This run uses the ASAP7 PDK with modified .lib files. The gates' delay, capacitance and power values were changed, so the results differ from those of the original ASAP7. The other PDK files (.lef, .gds, wire RC) are unchanged.

File: config.mk
export PLATFORM = asap7
export DESIGN_NAME = spike_encoder
export DESIGN_NICKNAME = d
export VERILOG_FILES = /design/src/rtl/spike_encoder.sv
export SDC_FILE = /design/constraint.sdc
export NUM_CORES = 1
export LEC_CHECK = 0
export BUFFER_PORTS_ARGS = -buffer_cell BUFx2_ASAP7_75t_R
export CAP_MARGIN = 0
export CORE_ASPECT_RATIO = 0.6
export CORE_UTILIZATION = 35
export CORNER = TC
export DETAILED_ROUTE_END_ITERATION = 6
export PLACE_DENSITY = 0.64
export SKIP_CTS_REPAIR_TIMING = 1
export SLEW_MARGIN = 20
export SYNTH_ARGS = -nofsm -noshare
export SYNTH_HDL_FRONTEND = slang
export SYNTH_SLANG_ARGS = --single-unit
export TC_NLDM_LIB_FILES = /design/modified/asap7sc7p5t_AO_RVT_TT_nldm_211120.lib /design/modified/asap7sc7p5t_INVBUF_RVT_TT_nldm_220122.lib /design/modified/asap7sc7p5t_OA_RVT_TT_nldm_211120.lib /design/modified/asap7sc7p5t_SIMPLE_RVT_TT_nldm_211120.lib /design/modified/asap7sc7p5t_SEQ_RVT_TT_nldm_220123.lib
File: constraint.sdc
# times in ps, capacitances in fF
create_clock -name clk -period 250 [get_ports clk]
set_clock_uncertainty 10 [all_clocks]
set_input_delay 25 -clock clk [delete_from_list [all_inputs] [get_ports clk]]
set_output_delay 25 -clock clk [all_outputs]
set_load 1 [all_outputs]
File: src/rtl/spike_encoder.sv
// spike_encoder: rate-coded spike source; define SPIKE_ENCODER_POISSON_EN for the LFSR encoder
module spike_encoder #(
  parameter int          NUM_INPUTS  = 1,
  parameter int          PIXEL_WIDTH = 8,
  parameter int          NUM_STEPS   = 100,
  parameter logic [15:0] LFSR_SEED   = 16'hACE1
) (
  input  logic                              clk,
  input  logic                              rst,
  input  logic                              start,
  input  logic [NUM_INPUTS*PIXEL_WIDTH-1:0] pixel_in,
  output logic                              busy,
  output logic                              done,
  output logic [NUM_INPUTS-1:0]             spike_out,
  output logic [$clog2(NUM_STEPS+1)-1:0]    step_cnt
);
  localparam int SW = $clog2(NUM_STEPS+1);
  typedef enum logic {IDLE, RUN} state_t;
  state_t state;
  logic [NUM_INPUTS-1:0] spike_nxt;
  logic accept, last;
  assign accept = (state == IDLE) && start;
  assign last   = step_cnt == SW'(NUM_STEPS-1);
  assign busy   = state == RUN;
  for (genvar i = 0; i < NUM_INPUTS; i++) begin : g_ch
    logic [PIXEL_WIDTH-1:0] pix;
`ifdef SPIKE_ENCODER_POISSON_EN
    localparam logic [15:0] SEED = LFSR_SEED ^ 16'(i+1);
    localparam logic [15:0] SEED_NZ = (SEED == 16'h0) ? 16'h1 : SEED;
    logic [15:0] lfsr, lfsr_nxt;
    assign lfsr_nxt     = lfsr[0] ? ((lfsr >> 1) ^ 16'hB400) : (lfsr >> 1);
    assign spike_nxt[i] = lfsr[PIXEL_WIDTH-1:0] < pix;
    // per-channel pixel latch and LFSR, reloaded on accept and stepped every timestep
    always_ff @(posedge clk or posedge rst) begin
      if (rst) begin
        pix  <= '0;
        lfsr <= SEED_NZ;
      end else if (accept) begin
        pix  <= pixel_in[i*PIXEL_WIDTH +: PIXEL_WIDTH];
        lfsr <= SEED_NZ;
      end else if (state == RUN) begin
        lfsr <= lfsr_nxt;
      end
    end
`else
    logic [PIXEL_WIDTH-1:0] acc;
    logic [PIXEL_WIDTH:0]   sum;
    assign sum          = {1'b0, acc} + {1'b0, pix};
    assign spike_nxt[i] = sum[PIXEL_WIDTH];
    // per-channel pixel latch and phase accumulator; the carry out is the spike
    always_ff @(posedge clk or posedge rst) begin
      if (rst) begin
        pix <= '0;
        acc <= '0;
      end else if (accept) begin
        pix <= pixel_in[i*PIXEL_WIDTH +: PIXEL_WIDTH];
        acc <= '0;
      end else if (state == RUN) begin
        acc <= sum[PIXEL_WIDTH-1:0];
      end
    end
`endif
  end
  // run framing: one timestep per clock in RUN, done marks the final timestep
  always_ff @(posedge clk or posedge rst) begin
    if (rst) begin
      state     <= IDLE;
      done      <= 1'b0;
      spike_out <= '0;
      step_cnt  <= '0;
    end else if (state == IDLE) begin
      done      <= 1'b0;
      spike_out <= '0;
      if (start) begin
        state    <= RUN;
        step_cnt <= '0;
      end
    end else begin
      spike_out <= spike_nxt;
      step_cnt  <= step_cnt + SW'(1);
      done      <= last;
      if (last) state <= IDLE;
    end
  end
endmodule
File: asap7_excerpts/config.mk
# Some lines of asap7/config.mk
# A value set with ?= is a default, which the design's own settings replace.
export DONT_USE_CELLS          = *x1p*_ASAP7* *xp*_ASAP7*
export DONT_USE_CELLS          += SDF* ICG*
export IO_PLACER_H             ?= M4
export IO_PLACER_V             ?= M5
export PLACE_DENSITY ?= 0.60
export MIN_ROUTING_LAYER       ?= M2
export MIN_CLK_ROUTING_LAYER   ?= M4
export MAX_ROUTING_LAYER       ?= M7
File: asap7_excerpts/tech.lef
# Some lines of asap7/lef/asap7_tech_1x_201209.lef
LAYER M1
  TYPE ROUTING ;
  DIRECTION VERTICAL ;
  PITCH 0.036 ;
  WIDTH 0.018 ;
END M1
LAYER M2
  TYPE ROUTING ;
  DIRECTION HORIZONTAL ;
  WIDTH 0.018 ;
  PITCH 0.045 0.036 ;
END M2
LAYER M3
  TYPE ROUTING ;
  DIRECTION VERTICAL ;
  PITCH 0.036 ;
  WIDTH 0.018 ;
END M3
LAYER M4
  TYPE ROUTING ;
  DIRECTION HORIZONTAL ;
  PITCH 0.048 ;
  WIDTH 0.024 ;
END M4
LAYER M5
  TYPE ROUTING ;
  DIRECTION VERTICAL ;
  PITCH 0.048 ;
  WIDTH 0.024 ;
END M5
LAYER M6
  TYPE ROUTING ;
  DIRECTION HORIZONTAL ;
  PITCH 0.064 ;
  WIDTH 0.032 ;
END M6
LAYER M7
  TYPE ROUTING ;
  DIRECTION VERTICAL ;
  PITCH 0.064 ;
  WIDTH 0.032 ;
  TYPE ROUTING ;
  DIRECTION VERTICAL ;
END M7
# Some lines of asap7/lef/asap7sc7p5t_28_R_1x_220121a.lef
SITE asap7sc7p5t
  CLASS CORE ;
  SIZE 0.054 BY 0.270 ;
END asap7sc7p5t
File: asap7_excerpts/setRC.tcl
# Some lines of asap7/setRC.tcl
# Resistance in kohm and capacitance in fF, per um of wire. Final timing uses extracted values instead.
set_layer_rc -layer M2 -resistance 4.62311E-02 -capacitance 1.84542E-01
set_layer_rc -layer M3 -resistance 3.63251E-02 -capacitance 1.53955E-01
set_layer_rc -layer M4 -resistance 2.03083E-02 -capacitance 1.89434E-01
set_layer_rc -layer M5 -resistance 1.93005E-02 -capacitance 1.71593E-01
set_layer_rc -layer M6 -resistance 1.18619E-02 -capacitance 1.76146E-01
set_layer_rc -layer M7 -resistance 1.25311E-02 -capacitance 1.47030E-01
set_wire_rc -signal -resistance 3.23151E-02 -capacitance 1.73323E-01
set_wire_rc -clock -resistance 5.13971E-02 -capacitance 1.44549E-01
File: asap7_excerpts/modified/cells.lib
/* modified .lib (not the original values) */
/* Excerpt of the modified library that the flow read. It holds, for a selection of cell families,
   the type with the most instances after synthesis of the first run. It also covers part of the
   worst setup path after layout of the first run. Delay tables are given for some arcs of that
   path, cut to the rows and columns near its slews and loads. Where several tables fit an arc's
   edges, the slowest sets its delay; tables that set no delay on this path are left out. The other
   tables are samples, cut to their first index points. All files have the units and conditions of
   the first. Everything else is left out. */
/* /design/modified/asap7sc7p5t_AO_RVT_TT_nldm_211120.lib (modified) */
library (asap7sc7p5t_AO_RVT_TT_nldm_211120) {
  delay_model : table_lookup;
  capacitive_load_unit (1,ff);
  leakage_power_unit : "1pW";
  time_unit : "1ps";
  voltage_unit : "1V";
  nom_voltage : 0.7;
  lu_table_template (delay_template_7x7_x1) {
    variable_1 : input_net_transition;
    variable_2 : total_output_net_capacitance;
  }
  cell (AO21x1_ASAP7_75t_R) {
    area : 0.08748;
    leakage_power () {
      value : 151.666;
    }
    pin (Y) {
      direction : output;
      function : "(A1 * A2) + (B)";
    }
    pin (A1) {
      direction : input;
      capacitance : 0.66723;
    }
    pin (A2) {
      direction : input;
      capacitance : 0.684024;
    }
    pin (B) {
      direction : input;
      capacitance : 0.684884;
    }
  }
  cell (AOI211x1_ASAP7_75t_R) {
    area : 0.17496;
    pin (Y) {
      direction : output;
      function : "(!A1 * !B * !C) + (!A2 * !B * !C)";
      timing () {
        related_pin : "B";
        timing_sense : negative_unate;
        timing_type : combinational;
        when : "(!A1 * A2 * !C)";
        cell_rise (delay_template_7x7_x1) {
          index_1 ("5, 10");
          index_2 ("1.44, 2.88");
          values ( \
            "9.97472, 14.8374", \
            "10.715, 15.5999" \
          );
        }
      }
    }
    pin (A1) {
      direction : input;
      capacitance : 0.985622;
    }
    pin (A2) {
      direction : input;
      capacitance : 1.08607;
    }
    pin (B) {
      direction : input;
      capacitance : 1.05681;
    }
    pin (C) {
      direction : input;
      capacitance : 1.15703;
    }
  }
}
/* /design/modified/asap7sc7p5t_INVBUF_RVT_TT_nldm_220122.lib (modified) */
library (asap7sc7p5t_INVBUF_RVT_TT_nldm_211120) {
  lu_table_template (delay_template_7x7_x1) {
    variable_1 : input_net_transition;
    variable_2 : total_output_net_capacitance;
  }
  cell (BUFx2_ASAP7_75t_R) {
    area : 0.0729;
    leakage_power () {
      value : 180.082;
    }
    pin (Y) {
      direction : output;
      function : "A";
      timing () {
        related_pin : "A";
        timing_sense : positive_unate;
        timing_type : combinational;
        cell_rise (delay_template_7x7_x1) {
          index_1 ("5, 10, 20");
          index_2 ("1.44, 2.88");
          values ( \
            "12.5115, 14.9611", \
            "13.8249, 16.223", \
            "16.2116, 18.6259" \
          );
        }
      }
    }
    pin (A) {
      direction : input;
      capacitance : 0.630449;
    }
  }
  cell (INVx1_ASAP7_75t_R) {
    area : 0.04374;
    leakage_power () {
      value : 35.2996;
    }
    pin (Y) {
      direction : output;
      function : "!A";
      timing () {
        related_pin : "A";
        timing_sense : negative_unate;
        timing_type : combinational;
        cell_rise (delay_template_7x7_x1) {
          index_1 ("5, 10, 20");
          index_2 ("0.72, 1.44");
          values ( \
            "3.52265, 5.01904", \
            "4.43667, 5.92411", \
            "5.91253, 7.78699" \
          );
        }
      }
    }
    pin (A) {
      direction : input;
      capacitance : 0.626127;
    }
  }
}
/* /design/modified/asap7sc7p5t_OA_RVT_TT_nldm_211120.lib (modified) */
library (asap7sc7p5t_OA_RVT_TT_nldm_211120) {
  lu_table_template (delay_template_7x7_x1) {
    variable_1 : input_net_transition;
    variable_2 : total_output_net_capacitance;
  }
  power_lut_template (power_template_7x7_x1) {
    variable_1 : input_transition_time;
    variable_2 : total_output_net_capacitance;
  }
  cell (OA21x2_ASAP7_75t_R) {
    area : 0.10206;
    leakage_power () {
      value : 190.27;
    }
    pin (Y) {
      direction : output;
      function : "(A1 * B) + (A2 * B)";
      timing () {
        related_pin : "A2";
        timing_sense : positive_unate;
        timing_type : combinational;
        cell_rise (delay_template_7x7_x1) {
          index_1 ("10, 20");
          index_2 ("1.44, 2.88, 5.76");
          values ( \
            "11.6382, 13.5853, 16.9561", \
            "13.2932, 15.2581, 18.6256" \
          );
        }
      }
      internal_power () {
        related_pin : "B";
        when : "(!A1 * A2)";
        rise_power (power_template_7x7_x1) {
          index_1 ("5, 10");
          index_2 ("1.44, 2.88, 5.76");
          values ( \
            "0.142455, 0.149339, 0.156323", \
            "0.139418, 0.146094, 0.153257" \
          );
        }
      }
    }
    pin (A1) {
      direction : input;
      capacitance : 0.654527;
    }
    pin (A2) {
      direction : input;
      capacitance : 0.690171;
    }
    pin (B) {
      direction : input;
      capacitance : 0.675732;
    }
  }
}
/* /design/modified/asap7sc7p5t_SIMPLE_RVT_TT_nldm_211120.lib (modified) */
library (asap7sc7p5t_SIMPLE_RVT_TT_nldm_211120) {
  lu_table_template (delay_template_7x7_x1) {
    variable_1 : input_net_transition;
    variable_2 : total_output_net_capacitance;
  }
  power_lut_template (power_template_7x7_x1) {
    variable_1 : input_transition_time;
    variable_2 : total_output_net_capacitance;
  }
  cell (AND3x1_ASAP7_75t_R) {
    area : 0.08748;
    leakage_power () {
      value : 94.7144;
    }
    pin (Y) {
      direction : output;
      function : "(A * B * C)";
      timing () {
        related_pin : "A";
        timing_sense : positive_unate;
        timing_type : combinational;
        cell_rise (delay_template_7x7_x1) {
          index_1 ("5, 10");
          index_2 ("0.72, 1.44");
          values ( \
            "21.4651, 25.1719", \
            "22.735, 26.4881" \
          );
        }
      }
    }
    pin (A) {
      direction : input;
      capacitance : 0.695911;
    }
    pin (B) {
      direction : input;
      capacitance : 0.652558;
    }
    pin (C) {
      direction : input;
      capacitance : 0.651702;
    }
  }
  cell (MAJx2_ASAP7_75t_R) {
    area : 0.13122;
    leakage_power () {
      value : 204.507;
    }
    pin (Y) {
      direction : output;
      function : "(A * B) + (A * C) + (B * C)";
      timing () {
        related_pin : "C";
        timing_sense : positive_unate;
        timing_type : combinational;
        when : "(!A * B)";
        cell_fall (delay_template_7x7_x1) {
          index_1 ("20, 40");
          index_2 ("1.44, 2.88");
          values ( \
            "21.8082, 24.2623", \
            "25.407, 27.8533" \
          );
        }
      }
    }
    pin (A) {
      direction : input;
      capacitance : 0.579689;
    }
    pin (B) {
      direction : input;
      capacitance : 1.09388;
    }
    pin (C) {
      direction : input;
      capacitance : 0.93024;
    }
  }
  cell (NAND2x1_ASAP7_75t_R) {
    area : 0.08748;
    leakage_power () {
      value : 96.7096;
    }
    pin (Y) {
      direction : output;
      function : "(!A) + (!B)";
      timing () {
        related_pin : "A";
        timing_sense : negative_unate;
        timing_type : combinational;
        cell_rise (delay_template_7x7_x1) {
          index_1 ("5, 10");
          index_2 ("0.72, 1.44");
          values ( \
            "7.57528, 9.73915", \
            "8.82752, 11.0624" \
          );
        }
      }
      internal_power () {
        related_pin : "B";
        rise_power (power_template_7x7_x1) {
          index_1 ("5, 10, 20");
          index_2 ("0.72, 1.44");
          values ( \
            "0.193895, 0.201608", \
            "0.186267, 0.19231", \
            "0.178721, 0.183319" \
          );
        }
      }
    }
    pin (A) {
      direction : input;
      capacitance : 1.0793;
    }
    pin (B) {
      direction : input;
      capacitance : 1.07946;
    }
  }
  cell (NOR2x1_ASAP7_75t_R) {
    area : 0.08748;
    leakage_power () {
      value : 80.4215;
    }
    pin (Y) {
      direction : output;
      function : "(!A * !B)";
      timing () {
        related_pin : "B";
        timing_sense : negative_unate;
        timing_type : combinational;
        cell_rise (delay_template_7x7_x1) {
          index_1 ("40, 80, 160");
          index_2 ("0.72, 1.44, 2.88");
          values ( \
            "9.56212, 12.4525, 16.995", \
            "12.1392, 16.0784, 22.1435", \
            "15.4124, 20.6677, 28.9216" \
          );
        }
      }
    }
    pin (A) {
      direction : input;
      capacitance : 1.2517;
    }
    pin (B) {
      direction : input;
      capacitance : 1.27147;
    }
  }
  cell (OR3x1_ASAP7_75t_R) {
    area : 0.08748;
    leakage_power () {
      value : 113.604;
    }
    pin (Y) {
      direction : output;
      function : "(A) + (B) + (C)";
      timing () {
        related_pin : "A";
        timing_sense : positive_unate;
        timing_type : combinational;
        cell_rise (delay_template_7x7_x1) {
          index_1 ("5, 10");
          index_2 ("0.72, 1.44");
          values ( \
            "6.91844, 8.5098", \
            "7.78981, 9.37815" \
          );
        }
      }
    }
    pin (A) {
      direction : input;
      capacitance : 0.739386;
    }
    pin (B) {
      direction : input;
      capacitance : 0.691328;
    }
    pin (C) {
      direction : input;
      capacitance : 0.691685;
    }
  }
  cell (TIEHIx1_ASAP7_75t_R) {
    area : 0.04374;
    leakage_power () {
      value : 0.78915;
    }
    pin (H) {
      direction : output;
      function : "1";
    }
  }
  cell (XNOR2x1_ASAP7_75t_R) {
    area : 0.17496;
    leakage_power () {
      value : 239.318;
    }
    pin (Y) {
      direction : output;
      function : "(A * B) + (!A * !B)";
      timing () {
        related_pin : "A";
        timing_sense : positive_unate;
        timing_type : combinational;
        when : "B";
        cell_rise (delay_template_7x7_x1) {
          index_1 ("20, 40");
          index_2 ("0.72, 1.44, 2.88");
          values ( \
            "13.2022, 14.3468, 16.3339", \
            "16.0877, 17.321, 19.3204" \
          );
        }
      }
    }
    pin (A) {
      direction : input;
      capacitance : 1.50436;
    }
    pin (B) {
      direction : input;
      capacitance : 1.50119;
    }
  }
}
/* /design/modified/asap7sc7p5t_SEQ_RVT_TT_nldm_220123.lib (modified) */
library (asap7sc7p5t_SEQ_RVT_TT_nldm_220123) {
  lu_table_template (delay_template_7x7) {
    variable_1 : input_net_transition;
    variable_2 : total_output_net_capacitance;
  }
  power_lut_template (passive_power_template_7x1) {
    variable_1 : input_transition_time;
  }
  cell (DFFASRHQNx1_ASAP7_75t_R) {
    area : 0.37908;
    leakage_power () {
      value : 259.7;
    }
    pin (QN) {
      direction : output;
      function : "IQN";
      timing () {
        related_pin : "CLK";
        timing_sense : non_unate;
        timing_type : rising_edge;
        cell_fall (delay_template_7x7) {
          index_1 ("10, 20, 40");
          index_2 ("1.44, 2.88, 5.76, 11.52");
          values ( \
            "47.2877, 54.4669, 65.0759, 82.1553", \
            "49.9414, 57.1219, 67.7328, 84.8136", \
            "54.4167, 61.5994, 72.2134, 89.3063" \
          );
        }
      }
    }
    pin (CLK) {
      direction : input;
      capacitance : 0.587882;
      internal_power () {
        when : "(!D * !RESETN * !SETN * !QN)";
        rise_power (passive_power_template_7x1) {
          index_1 ("5, 10, 20");
          values ( \
            "0.309736, 0.306365, 0.300704" \
          );
        }
      }
    }
    pin (D) {
      direction : input;
      capacitance : 0.713332;
    }
    pin (RESETN) {
      direction : input;
      capacitance : 0.939533;
    }
    pin (SETN) {
      direction : input;
      capacitance : 1.3709;
    }
    ff (IQN,IQNN) {
      clear : "!SETN";
      clocked_on : "CLK";
      next_state : "!D";
      preset : "!RESETN";
    }
  }
}
(results with the modified .lib)
The excerpt's cells in the synthesized netlist of the first run
- cells by type (cell type ; number ; area (um^2)):
    DFFASRHQNx1 ; 26 ; 9.856
    INVx1 ; 15 ; 0.656
    OA21x2 ; 12 ; 1.225
    NAND2x1 ; 11 ; 0.962
    OR3x1 ; 8 ; 0.700
    AO21x1 ; 7 ; 0.612
    XNOR2x1 ; 5 ; 0.875
    AND3x1 ; 5 ; 0.437
    NOR2x1 ; 5 ; 0.437
    MAJx2 ; 3 ; 0.394
    BUFx2 ; 3 ; 0.219
    AOI211x1 ; 1 ; 0.175
    TIEHIx1 ; 1 ; 0.044
    types not in the excerpt (20) ; 42 ; 5.278
    all cells ; 144 ; 21.870

Cell delays on the worst setup path of the routed design of the first run
Extracted parasitics: loads include the wires, and delays are computed at the effective capacitance, not at the whole load.
- path type: reg2reg
- clock arrival at the launching flip-flop: 39.3 ps
- arc by arc (cell type ; pins ; transitions ; input wire delay (ps) ; input transition (ps) ; fanout ; load capacitance (fF) ; cell delay (ps) ; arrival at the output (ps)):
    DFFASRHQNx1 ; CLK->QN ; rise->fall ; 0.0 ; 37.4 ; 5 ; 5.60 ; 70.7 ; 110.0
    NOR2x1 ; B->Y ; fall->rise ; 0.7 ; 45.3 ; 1 ; 1.62 ; 13.5 ; 124.2
    FAx1 ; CI->CON ; rise->fall ; 0.1 ; 16.7 ; 2 ; 2.09 ; 17.9 ; 142.2
    MAJx2 ; C->Y ; fall->fall ; 0.2 ; 26.6 ; 2 ; 2.42 ; 24.6 ; 167.0
    OA221x2 ; B2->Y ; fall->fall ; 0.2 ; 11.4 ; 1 ; 1.18 ; 17.4 ; 184.7
    AOI211x1 ; B->Y ; fall->rise ; 0.1 ; 6.8 ; 2 ; 2.75 ; 14.6 ; 199.4
    XNOR2x1 ; A->Y ; rise->rise ; 0.2 ; 27.3 ; 1 ; 0.78 ; 14.3 ; 213.9
    OA21x2 ; A2->Y ; rise->rise ; 0.1 ; 11.0 ; 1 ; 0.92 ; 11.1 ; 225.1
- arrival time: 225.1 ps
- required time: 269.8 ps
- slack: 44.6 ps

(results with the modified .lib)
==> results of run 1 <==
cell type report:
type	count	share of cell area
clock buffers	4	0.0124
inverters	16	0.0265
tie cells	26	0.0421
well taps	44	0.0475
multi-input cells	96	0.400
repair buffers	39	0.106
flip-flops and latches	26	0.365
power breakdown:
part	internal (mW)	total (mW)	switching [mW]
registers	0.200	0.261	0.0618
logic	0.161	0.281	0.121
clock network	0.0173	0.0603	0.0431
cell usage after synthesis:
cell type    instances  area [um^2]
XOR2x2               1        0.160
BUFx3                1       0.0875
DFFASRHQNx1         26         9.86
AND3x4               1        0.204
AND2x2               4        0.350
OA22x2               1        0.146
BUFx6f               1        0.146
AO21x2               2        0.204
NOR2x1               5        0.437
TIEHIx1              1       0.0437
AO21x1               7        0.612
INVx1               15        0.656
MAJx2                3        0.394
XNOR2x1              5        0.875
INVx2                1       0.0583
OA222x2              1        0.175
OA221x2              1        0.233
AO22x1               1        0.131
OR2x2                5        0.437
OA21x2              12         1.22
AND3x1               5        0.437
NAND2x1             11        0.962
OAI21x1              9         1.05
AND4x1               1        0.102
FAx1                 1        0.204
AOI221x1             1        0.204
BUFx2                3        0.219
XNOR2x2              5        0.802
AOI211x1             1        0.175
OR3x1                8        0.700
AO32x1               1        0.117
OA211x2              3        0.350
OR5x1                1        0.117
flip-flops by register name, indices dropped and copies added, names as in the netlist:
signal / count
g_ch.acc: 8
spike_out: 1
step_cnt: 7
busy: 1
done: 1
g_ch.pix: 8
cell families (layout without fill, tap and decap cells):
| logic type | Yosys count | in the layout | synth area share |
|---|---|---|---|
| xor gates and xnor gates | 11 | 11 | 0.0840 |
| and+or+nand+nor | 41 | 41 | 0.171 |
| adders and majority gates | 4 | 4 | 0.0273 |
| buffers and inverters | 21 | 59 | 0.0533 |
| AOI/OAI and AO/OA | 40 | 40 | 0.211 |
| other | 1 | 26 | 0.00200 |
| DFF | 26 | 26 | 0.451 |
through the flow:
stage | power (mW) | utilization | std cells | area [um^2]
2_1_floorplan | 0.504 | - | 169 | 23.0
3_3_place_gp | 0.543 | 0.422 | 230 | 25.4
3_5_place_dp | 0.546 | 0.422 | 230 | 25.4
4_1_cts | 0.602 | 0.427 | 234 | 25.8
5_1_grt | 0.627 | 0.448 | 251 | 27.0
6_report | 0.603 | 0.448 | 251 | 27.0
layer usage:
layer	GRT usage	part of all wire
M2	0.133	0.49
M3	0.0721	0.39
M4	0.0205	0.088
M5	0.00975	0.024
M6	0	0
M7	0	0
how the worst min path moves through the flow:
stage,start,to,slack (ps),cells past startpoint
after CTS,pixel_in[5],g_ch[0].pix[5]$_DFFE_PP0P_,-21,2
after floorplan,pixel_in[0],g_ch[0].pix[0]$_DFFE_PP0P_,18,1
final,rst,step_cnt[3]$_DFFE_PP0P_,2,2
after detailed placement,pixel_in[2],g_ch[0].pix[2]$_DFFE_PP0P_,30,2
after global routing,pixel_in[3],g_ch[0].pix[3]$_DFFE_PP0P_,1,4
after global placement,pixel_in[6],g_ch[0].pix[6]$_DFFE_PP0P_,30,2
critical path: stages, from the launching register on:
cell and delay, ps:
DFFASRHQNx1 71, NOR2x1 13, FAx1 18, MAJx2 25, OA221x2 17, AOI211x1 15, XNOR2x1 14, OA21x2 11
==> results_dict.tcl, run 1 <==
set metrics [dict create \
    start_kind "flop" \
    timing_hold_violations_final 0 \
    syn_inst 144 \
    post-route-drc-count 0 \
    dr_wl_m4_um 33 \
    timing.hold.ws_ps 1.52 \
    coreArea_um2 60.3 \
    required_ps 270 \
    clockBufferDepth 2 \
    cap_violations 0 \
    max-slew-margin-rel 0.566 \
    multi_input_area_um2 10.8 \
    rsz0062_at_grt "no" \
    wl_m2_um 184 \
    synth-seq-area-share 0.451 \
    nets 220 \
    grt_usage 0.0474 \
    critical_path.endpoint "g_ch[0].acc[6]$_DFFE_PP0P_" \
    grt_max_degree 27 \
    cts_tree "done" \
    power_density_nw_per_um2 22300 \
    maxSlewViolCount 0 \
    yosysWarnings 1 \
    drive_gt1_frac 0.401 \
    hold_class "in -> async" \
    die_w_um 12.2 \
    insertion_delay_ps 40 \
    setup_violations 0 \
    final_common_cell "BUFx2" \
    nFillCells 306 \
    grt_pass1_wl_um 605 \
    dieHeight_um 8.12 \
    leakagePower_nw 19.3 \
    setup_slack_ps 44.6 \
    reg2reg_depth 7 \
    die-area_um2 99.1 \
    root_buffer "BUFx2" \
    reg2reg_from "g_ch[0].pix[0]$_DFFE_PP0P_" \
    ys_types 33 \
    startpoint "g_ch[0].pix[0]$_DFFE_PP0P_" \
    r2r_end "g_ch[0].acc[6]$_DFFE_PP0P_" \
    post-route-min-period_ps 205 \
    clk_pin_slew_ps 37 \
    final_cell_mix "BUFx2, DFFASRHQNx1, TIEHIx1" \
    worst_pin_slew_ps 139 \
    start_util 0.363 \
    rows 22 \
    num_vias 1453 \
    clock.fmax_ghz 4.87 \
    grt_pass1_vias 1219 \
    n_antenna_cell 0 \
    cts_buffers 3 \
    seq_area_um2 9.86 \
    rrSetupSlack_ps 45 \
    timing.critical_path.to_type "flop" \
    syn-cell-area_um2 21.9 \
    wl_m3_um 148 \
    vias_per_cell 5.79 \
    cp.arrival_ps 225 \
    routed_wl_um 375 \
    route.detailed.wl_per_inst_um 1.49 \
    area_delta_synth_final_pct 23.5 \
    gr-total-overflow 0 \
    tns_ps 0 \
    crit_fanout 5 \
    pre_cts_ws_ps 50.6 \
    dp_hpwl_um 285 \
    worst-setup-path-type "reg -> reg" \
    ir_drop_mv 7.69 \
    synth_seq_cells 26 \
    cts.htree.levels 1 \
    ios 21 \
    outcome "completed" \
    drt_first_iter_violations 43 \
    fin_crit_sh 0.821 \
    clock-sinks 26 \
    place.gp.congestion 0.509 \
    drtAntennaViolNets 0 \
    port_buffers 20 \
    firstDrtPassIters 3 \
    synth.avg_cell_area_um2 0.152 \
]
(Power assumes the default switching activity.)
==> inputs of run 2 (changes only) <==
clock period = 210 ps   (was 250 ps; I/O delays follow)
(results with the modified .lib)
==> run 2 against run 1 <==
  * First-iteration DRC count fell by 33%
  * Largest power group unchanged
  * Final cell count grew 6.0%
  * Count of clock-buffer cells in the layout unchanged
  * Register-to-register slack worse by 26 ps
  * Setup slack worse by 28 ps
==> results_dict.tcl, run 2 (synthesis gave the netlist of run 1 again) <==
set metrics [dict create \
    crit_family "flip-flops" \
    required_ps 179 \
    nFillCells 323 \
    multi_input_area_um2 10.8 \
    start_kind "flop" \
    tns_ps 0 \
    die_w_um 12.2 \
    leakagePower_nw 21.6 \
    cp.depth 3 \
    ios 21 \
    cap_violations 0 \
    combPwrFrac 0.478 \
    drt_first_iter_violations 29 \
    firstDrtPassIters 3 \
    dp_cells 234 \
    start_util 0.363 \
    port_buffers 20 \
    drtAntennaViolNets 0 \
    grt_pass1_wl_um 572 \
    rsz0062_at_grt "no" \
    place.gp.congestion 0.507 \
    post-route-min-period_ps 193 \
    seq_area_um2 9.86 \
    setup_violations 0 \
    clockBufferDepth 2 \
    final_common_cell "BUFx2" \
    gr-total-overflow 0 \
    clock.fmax_ghz 5.17 \
    clk_pin_slew_ps 37 \
    reg2reg_depth 7 \
    p_sw_mw 0.271 \
    rrSetupSlack_ps 18 \
    coreArea_um2 60.3 \
    ir_drop_mv 8.27 \
    timing.critical_path.to_type "output pin" \
    routed_wl_um 375 \
    area_delta_synth_final_pct 28.9 \
    n_antenna_cell 0 \
    grt_usage 0.0456 \
    hold_class "in -> reg" \
    route.detailed.wl_per_inst_um 1.41 \
    crit_fanout 11 \
    drive_gt1_frac 0.446 \
    maxSlewViolCount 0 \
    final_cell_mix "BUFx2, DFFASRHQNx1, TIEHIx1" \
    cpPeakStageDelay_ps 63 \
    grt_max_degree 27 \
    root_buffer "BUFx2" \
    cts.htree.levels 1 \
    power_density_nw_per_um2 25800 \
    worst_pin_slew_ps 141 \
    vias_per_cell 5.84 \
    nets 235 \
    critical_path_buf_inv_count 3 \
    clock-sinks 26 \
    die-area_um2 99.1 \
    rows 22 \
    path_cells "BUFx3, INVx2, BUFx2" \
    critPathSlowestCell "DFFASRHQNx1" \
    dieHeight_um 8.12 \
    seq_power_share 0.422 \
    worst-setup-path-type "reg -> out" \
    top_regs "g_ch.acc (8), g_ch.pix (8), step_cnt (7)" \
    cts_tree "done" \
    max-slew-margin-rel 0.558 \
    post-route-drc-count 0 \
    outcome "completed" \
    instances_no_fill 266 \
    fin_crit_sh 0.921 \
    timing_hold_violations_final 0 \
    hold_depth 4 \
    switching_share 0.372 \
    p_clk_frac 0.100 \
    dp_hpwl_um 277 \
    intPower_mw 0.457 \
    cp.arrival_ps 162 \
    grt_pass1_vias 1193 \
    num_vias 1554 \
    cts_buffers 3 \
    insertion_delay_ps 40 \
]
-- run 2: cell count changes in the layout (fill, tap and decap cells not counted), sizes merged --
cell / previous run / this run
BUF: 43 / 58
-- run 2: area by class of cell --
cell class	count	share of cell area
inverter	16	0.0259
tap	44	0.0455
tie	26	0.0404
sequential	26	0.350
multi-input combinational	96	0.383
timing repair buffer	54	0.143
clock buffer	4	0.0119
-- run 2: through the flow --
| stage | hold slack, ps | worst slack [ps] | power (mW) | utilization | area, um^2 |
|---|---|---|---|---|---|
| CTS | -26.5 | 0.547 | 0.721 | 0.433 | 26.1 |
| global placement | 25.7 | 26.4 | 0.651 | 0.427 | 25.8 |
| detailed placement | 25.7 | 23.0 | 0.652 | 0.427 | 25.8 |
| global route | 0.727 | 9.04 | 0.752 | 0.467 | 28.2 |
| floorplan | 14.1 | 18.6 | 0.600 | - | 23.0 |
| finish | 1.83 | 16.6 | 0.727 | 0.467 | 28.2 |
-- run 2: power groups by stage --
stage                     sequential [mW]  clock (mW)  combinational, mW
after floorplan                     0.306           0              0.294
after global placement              0.313           0              0.338
after detailed placement            0.313           0              0.339
after CTS                           0.307      0.0744              0.339
after global routing                0.312      0.0776              0.362
final                               0.307      0.0727              0.347
-- run 2: tightest hold or removal path, stage by stage --
cell and delay, ps:
BUFx2 11, BUFx2 15, NOR2x1 12, NOR2x1 8
-- run 2: per-layer routing --
metal | global-route usage | up-vias | wire [um]
M1 | - | 609 | -
M2 | 0.125 | 882 | 187
M3 | 0.0680 | 52 | 151
M4 | 0.0205 | 11 | 27
M5 | 0.0131 | 0 | 8
M6 | 0 | 0 | 0
M7 | 0 | - | 0
-- run 2: worst paths after layout --
path / from / to
worst min-delay path: start / busy$_DFF_PP0_
worst max-delay path: busy$_DFF_PP0_ / busy
worst max register to register: g_ch[0].pix[1]$_DFFE_PP0P_ / spike_out$_DFF_PP0_
min in group asynchronous: rst / g_ch[0].pix[0]$_DFFE_PP0P_
max in group asynchronous: rst / step_cnt[1]$_DFFE_PP0P_
worst min register to register: step_cnt[6]$_DFFE_PP0P_ / step_cnt[6]$_DFFE_PP0P_
==> inputs of run 3 (changes only) <==
SETUP_SLACK_MARGIN = 30.0   (was unset)
(results with the modified .lib)
==> run 3 against run 2 <==
  * The flow now finishes with violations (negative hold slack)
  * Power is 1.8% higher
  * Global-route usage is 0.28 points higher
  * Clock power is 2% higher
  * Sequential power hardly changed
  * Register-to-register slack better by 2 ps
  * Cell area is 2.1% higher
  * Highest routed layer unchanged
==> results_dict.tcl, run 3 (synthesis gave the netlist of run 1 again) <==
set metrics [dict create \
    drive_gt1_frac 0.461 \
    instances_no_fill 272 \
    timing_hold_violations_final 7 \
    routed_wl_um 412 \
    port_buffers 20 \
    clock-sinks 26 \
    timing.critical_path.to_type "flop" \
    place.gp.congestion 0.505 \
    start_util 0.363 \
    dieHeight_um 8.12 \
    num_vias 1574 \
    ir_drop_mv 8.96 \
    n_antenna_cell 0 \
    crit_fanout 4 \
    cpPeakStageDelay_ps 61 \
    insertion_delay_ps 41 \
    crit_family "flip-flops" \
    timing.hold.ws_ps -2.08 \
    drt_first_iter_violations 38 \
    critical_path_buf_inv_count 1 \
    cts.htree.levels 1 \
    nFillCells 316 \
    critPathSlowestCell "DFFASRHQNx1" \
    violations "negative hold slack" \
    outcome "complete, but fails checks" \
    seq_area_um2 9.86 \
    hold_class "in -> async" \
    nets 241 \
    leakagePower_nw 22.7 \
    final_cell_mix "BUFx2, DFFASRHQNx1, TIEHIx1" \
    cts_buffers 3 \
    cap_violations 0 \
    cp.depth 7 \
    firstDrtPassIters 4 \
    cp.arrival_ps 211 \
    start_kind "flop" \
    gr-total-overflow 0 \
    clk_pin_slew_ps 40 \
    reg2reg_depth 7 \
    multi_input_area_um2 10.8 \
    final_common_cell "BUFx2" \
    worst_pin_slew_ps 144 \
    grt_usage 0.0484 \
    post-route-drc-count 0 \
    dp_hpwl_um 289 \
    power_density_nw_per_um2 25700 \
    clock.fmax_ghz 5.27 \
    area_delta_synth_final_pct 31.6 \
    vias_per_cell 5.79 \
    path_cells "INVx1, FAx1, MAJx2, OA221x2, AOI211x1, XNOR2x1, OA21x2" \
    coreArea_um2 60.3 \
    root_buffer "BUFx2" \
    clockBufferDepth 2 \
    grt_pass1_wl_um 621 \
    max-slew-margin-rel 0.551 \
    worst-setup-path-type "reg -> reg" \
    grt_pass1_vias 1282 \
    die_w_um 12.2 \
    drtAntennaViolNets 0 \
    die-area_um2 99.1 \
    rsz0062_at_grt "yes" \
    rows 22 \
    post-route-min-period_ps 190 \
    cts_tree "done" \
    setup_violations 0 \
    fin_crit_sh 0.904 \
    ios 21 \
    route.detailed.wl_per_inst_um 1.51 \
    maxSlewViolCount 0 \
    final_core_util 0.477 \
    top_regs "g_ch.acc (8), g_ch.pix (8), step_cnt (7)" \
    required_ps 232 \
    grt_max_degree 27 \
    dp_cells 234 \
]
## run 3: through the flow
stage          hold slack [ps]  total power [mW]  TNS, ps  setup slack [ps]  area, um^2
6_report                 -2.08             0.740        0              20.2        28.8
3_5_place_dp              25.8             0.655        0              24.0        25.8
2_1_floorplan             14.1             0.600        0              18.6        23.0
4_1_cts                  -26.5             0.724    -1.02             -1.02        26.1
5_1_grt                  0.469             0.766        0              14.7        28.8
3_3_place_gp              25.6             0.650        0              26.3        25.8
## run 3: worst reg2reg max path, delay by kind of cell, from the launching register on
family	cells	stage delay [ps]
adder cells (fa/ha/maj)	2	42
flip-flops	1	61
buffers and inverters	1	11
AO/OA/AOI/OAI	3	42
XOR/XNOR	1	14
## run 3: power breakdown
group | internal, mW | switching, mW
Sequential | 0.238 | 0.0687
Combinational | 0.205 | 0.155
Clock | 0.0206 | 0.0539
Total | 0.463 | 0.277
## run 3: cell type report
cell class / instances / share of cell area
Multi-Input combinational cell: 96 / 0.375
Sequential cell: 26 / 0.342
Timing Repair Buffer: 60 / 0.161
Tap cell: 44 / 0.0446
Tie cell: 26 / 0.0395
Inverter: 16 / 0.0253
Clock buffer: 4 / 0.0117
## run 3: path summary, 6_finish.rpt
check / startpoint / end / slack (ps)
min in group clk: start / busy$_DFF_PP0_ / 2
max reg2reg: g_ch[0].pix[1]$_DFFE_PP0P_ / g_ch[0].acc[6]$_DFFE_PP0P_ / 20
max in group asynchronous: rst / g_ch[0].acc[4]$_DFFE_PP0P_ / 162
min: rst / g_ch[0].pix[0]$_DFFE_PP0P_ / -2
min reg2reg: step_cnt[6]$_DFFE_PP0P_ / step_cnt[6]$_DFFE_PP0P_ / 40
max: g_ch[0].pix[1]$_DFFE_PP0P_ / g_ch[0].acc[6]$_DFFE_PP0P_ / 20
## run 3: metal layers
layer  part of all wire  wire length, um  global-route usage
M2                 0.47              192               0.135
M4                0.090               37              0.0197
M6                    0                0                   0
M5                0.019                8              0.0123
M3                 0.42              173              0.0733
M7                    0                0                   0
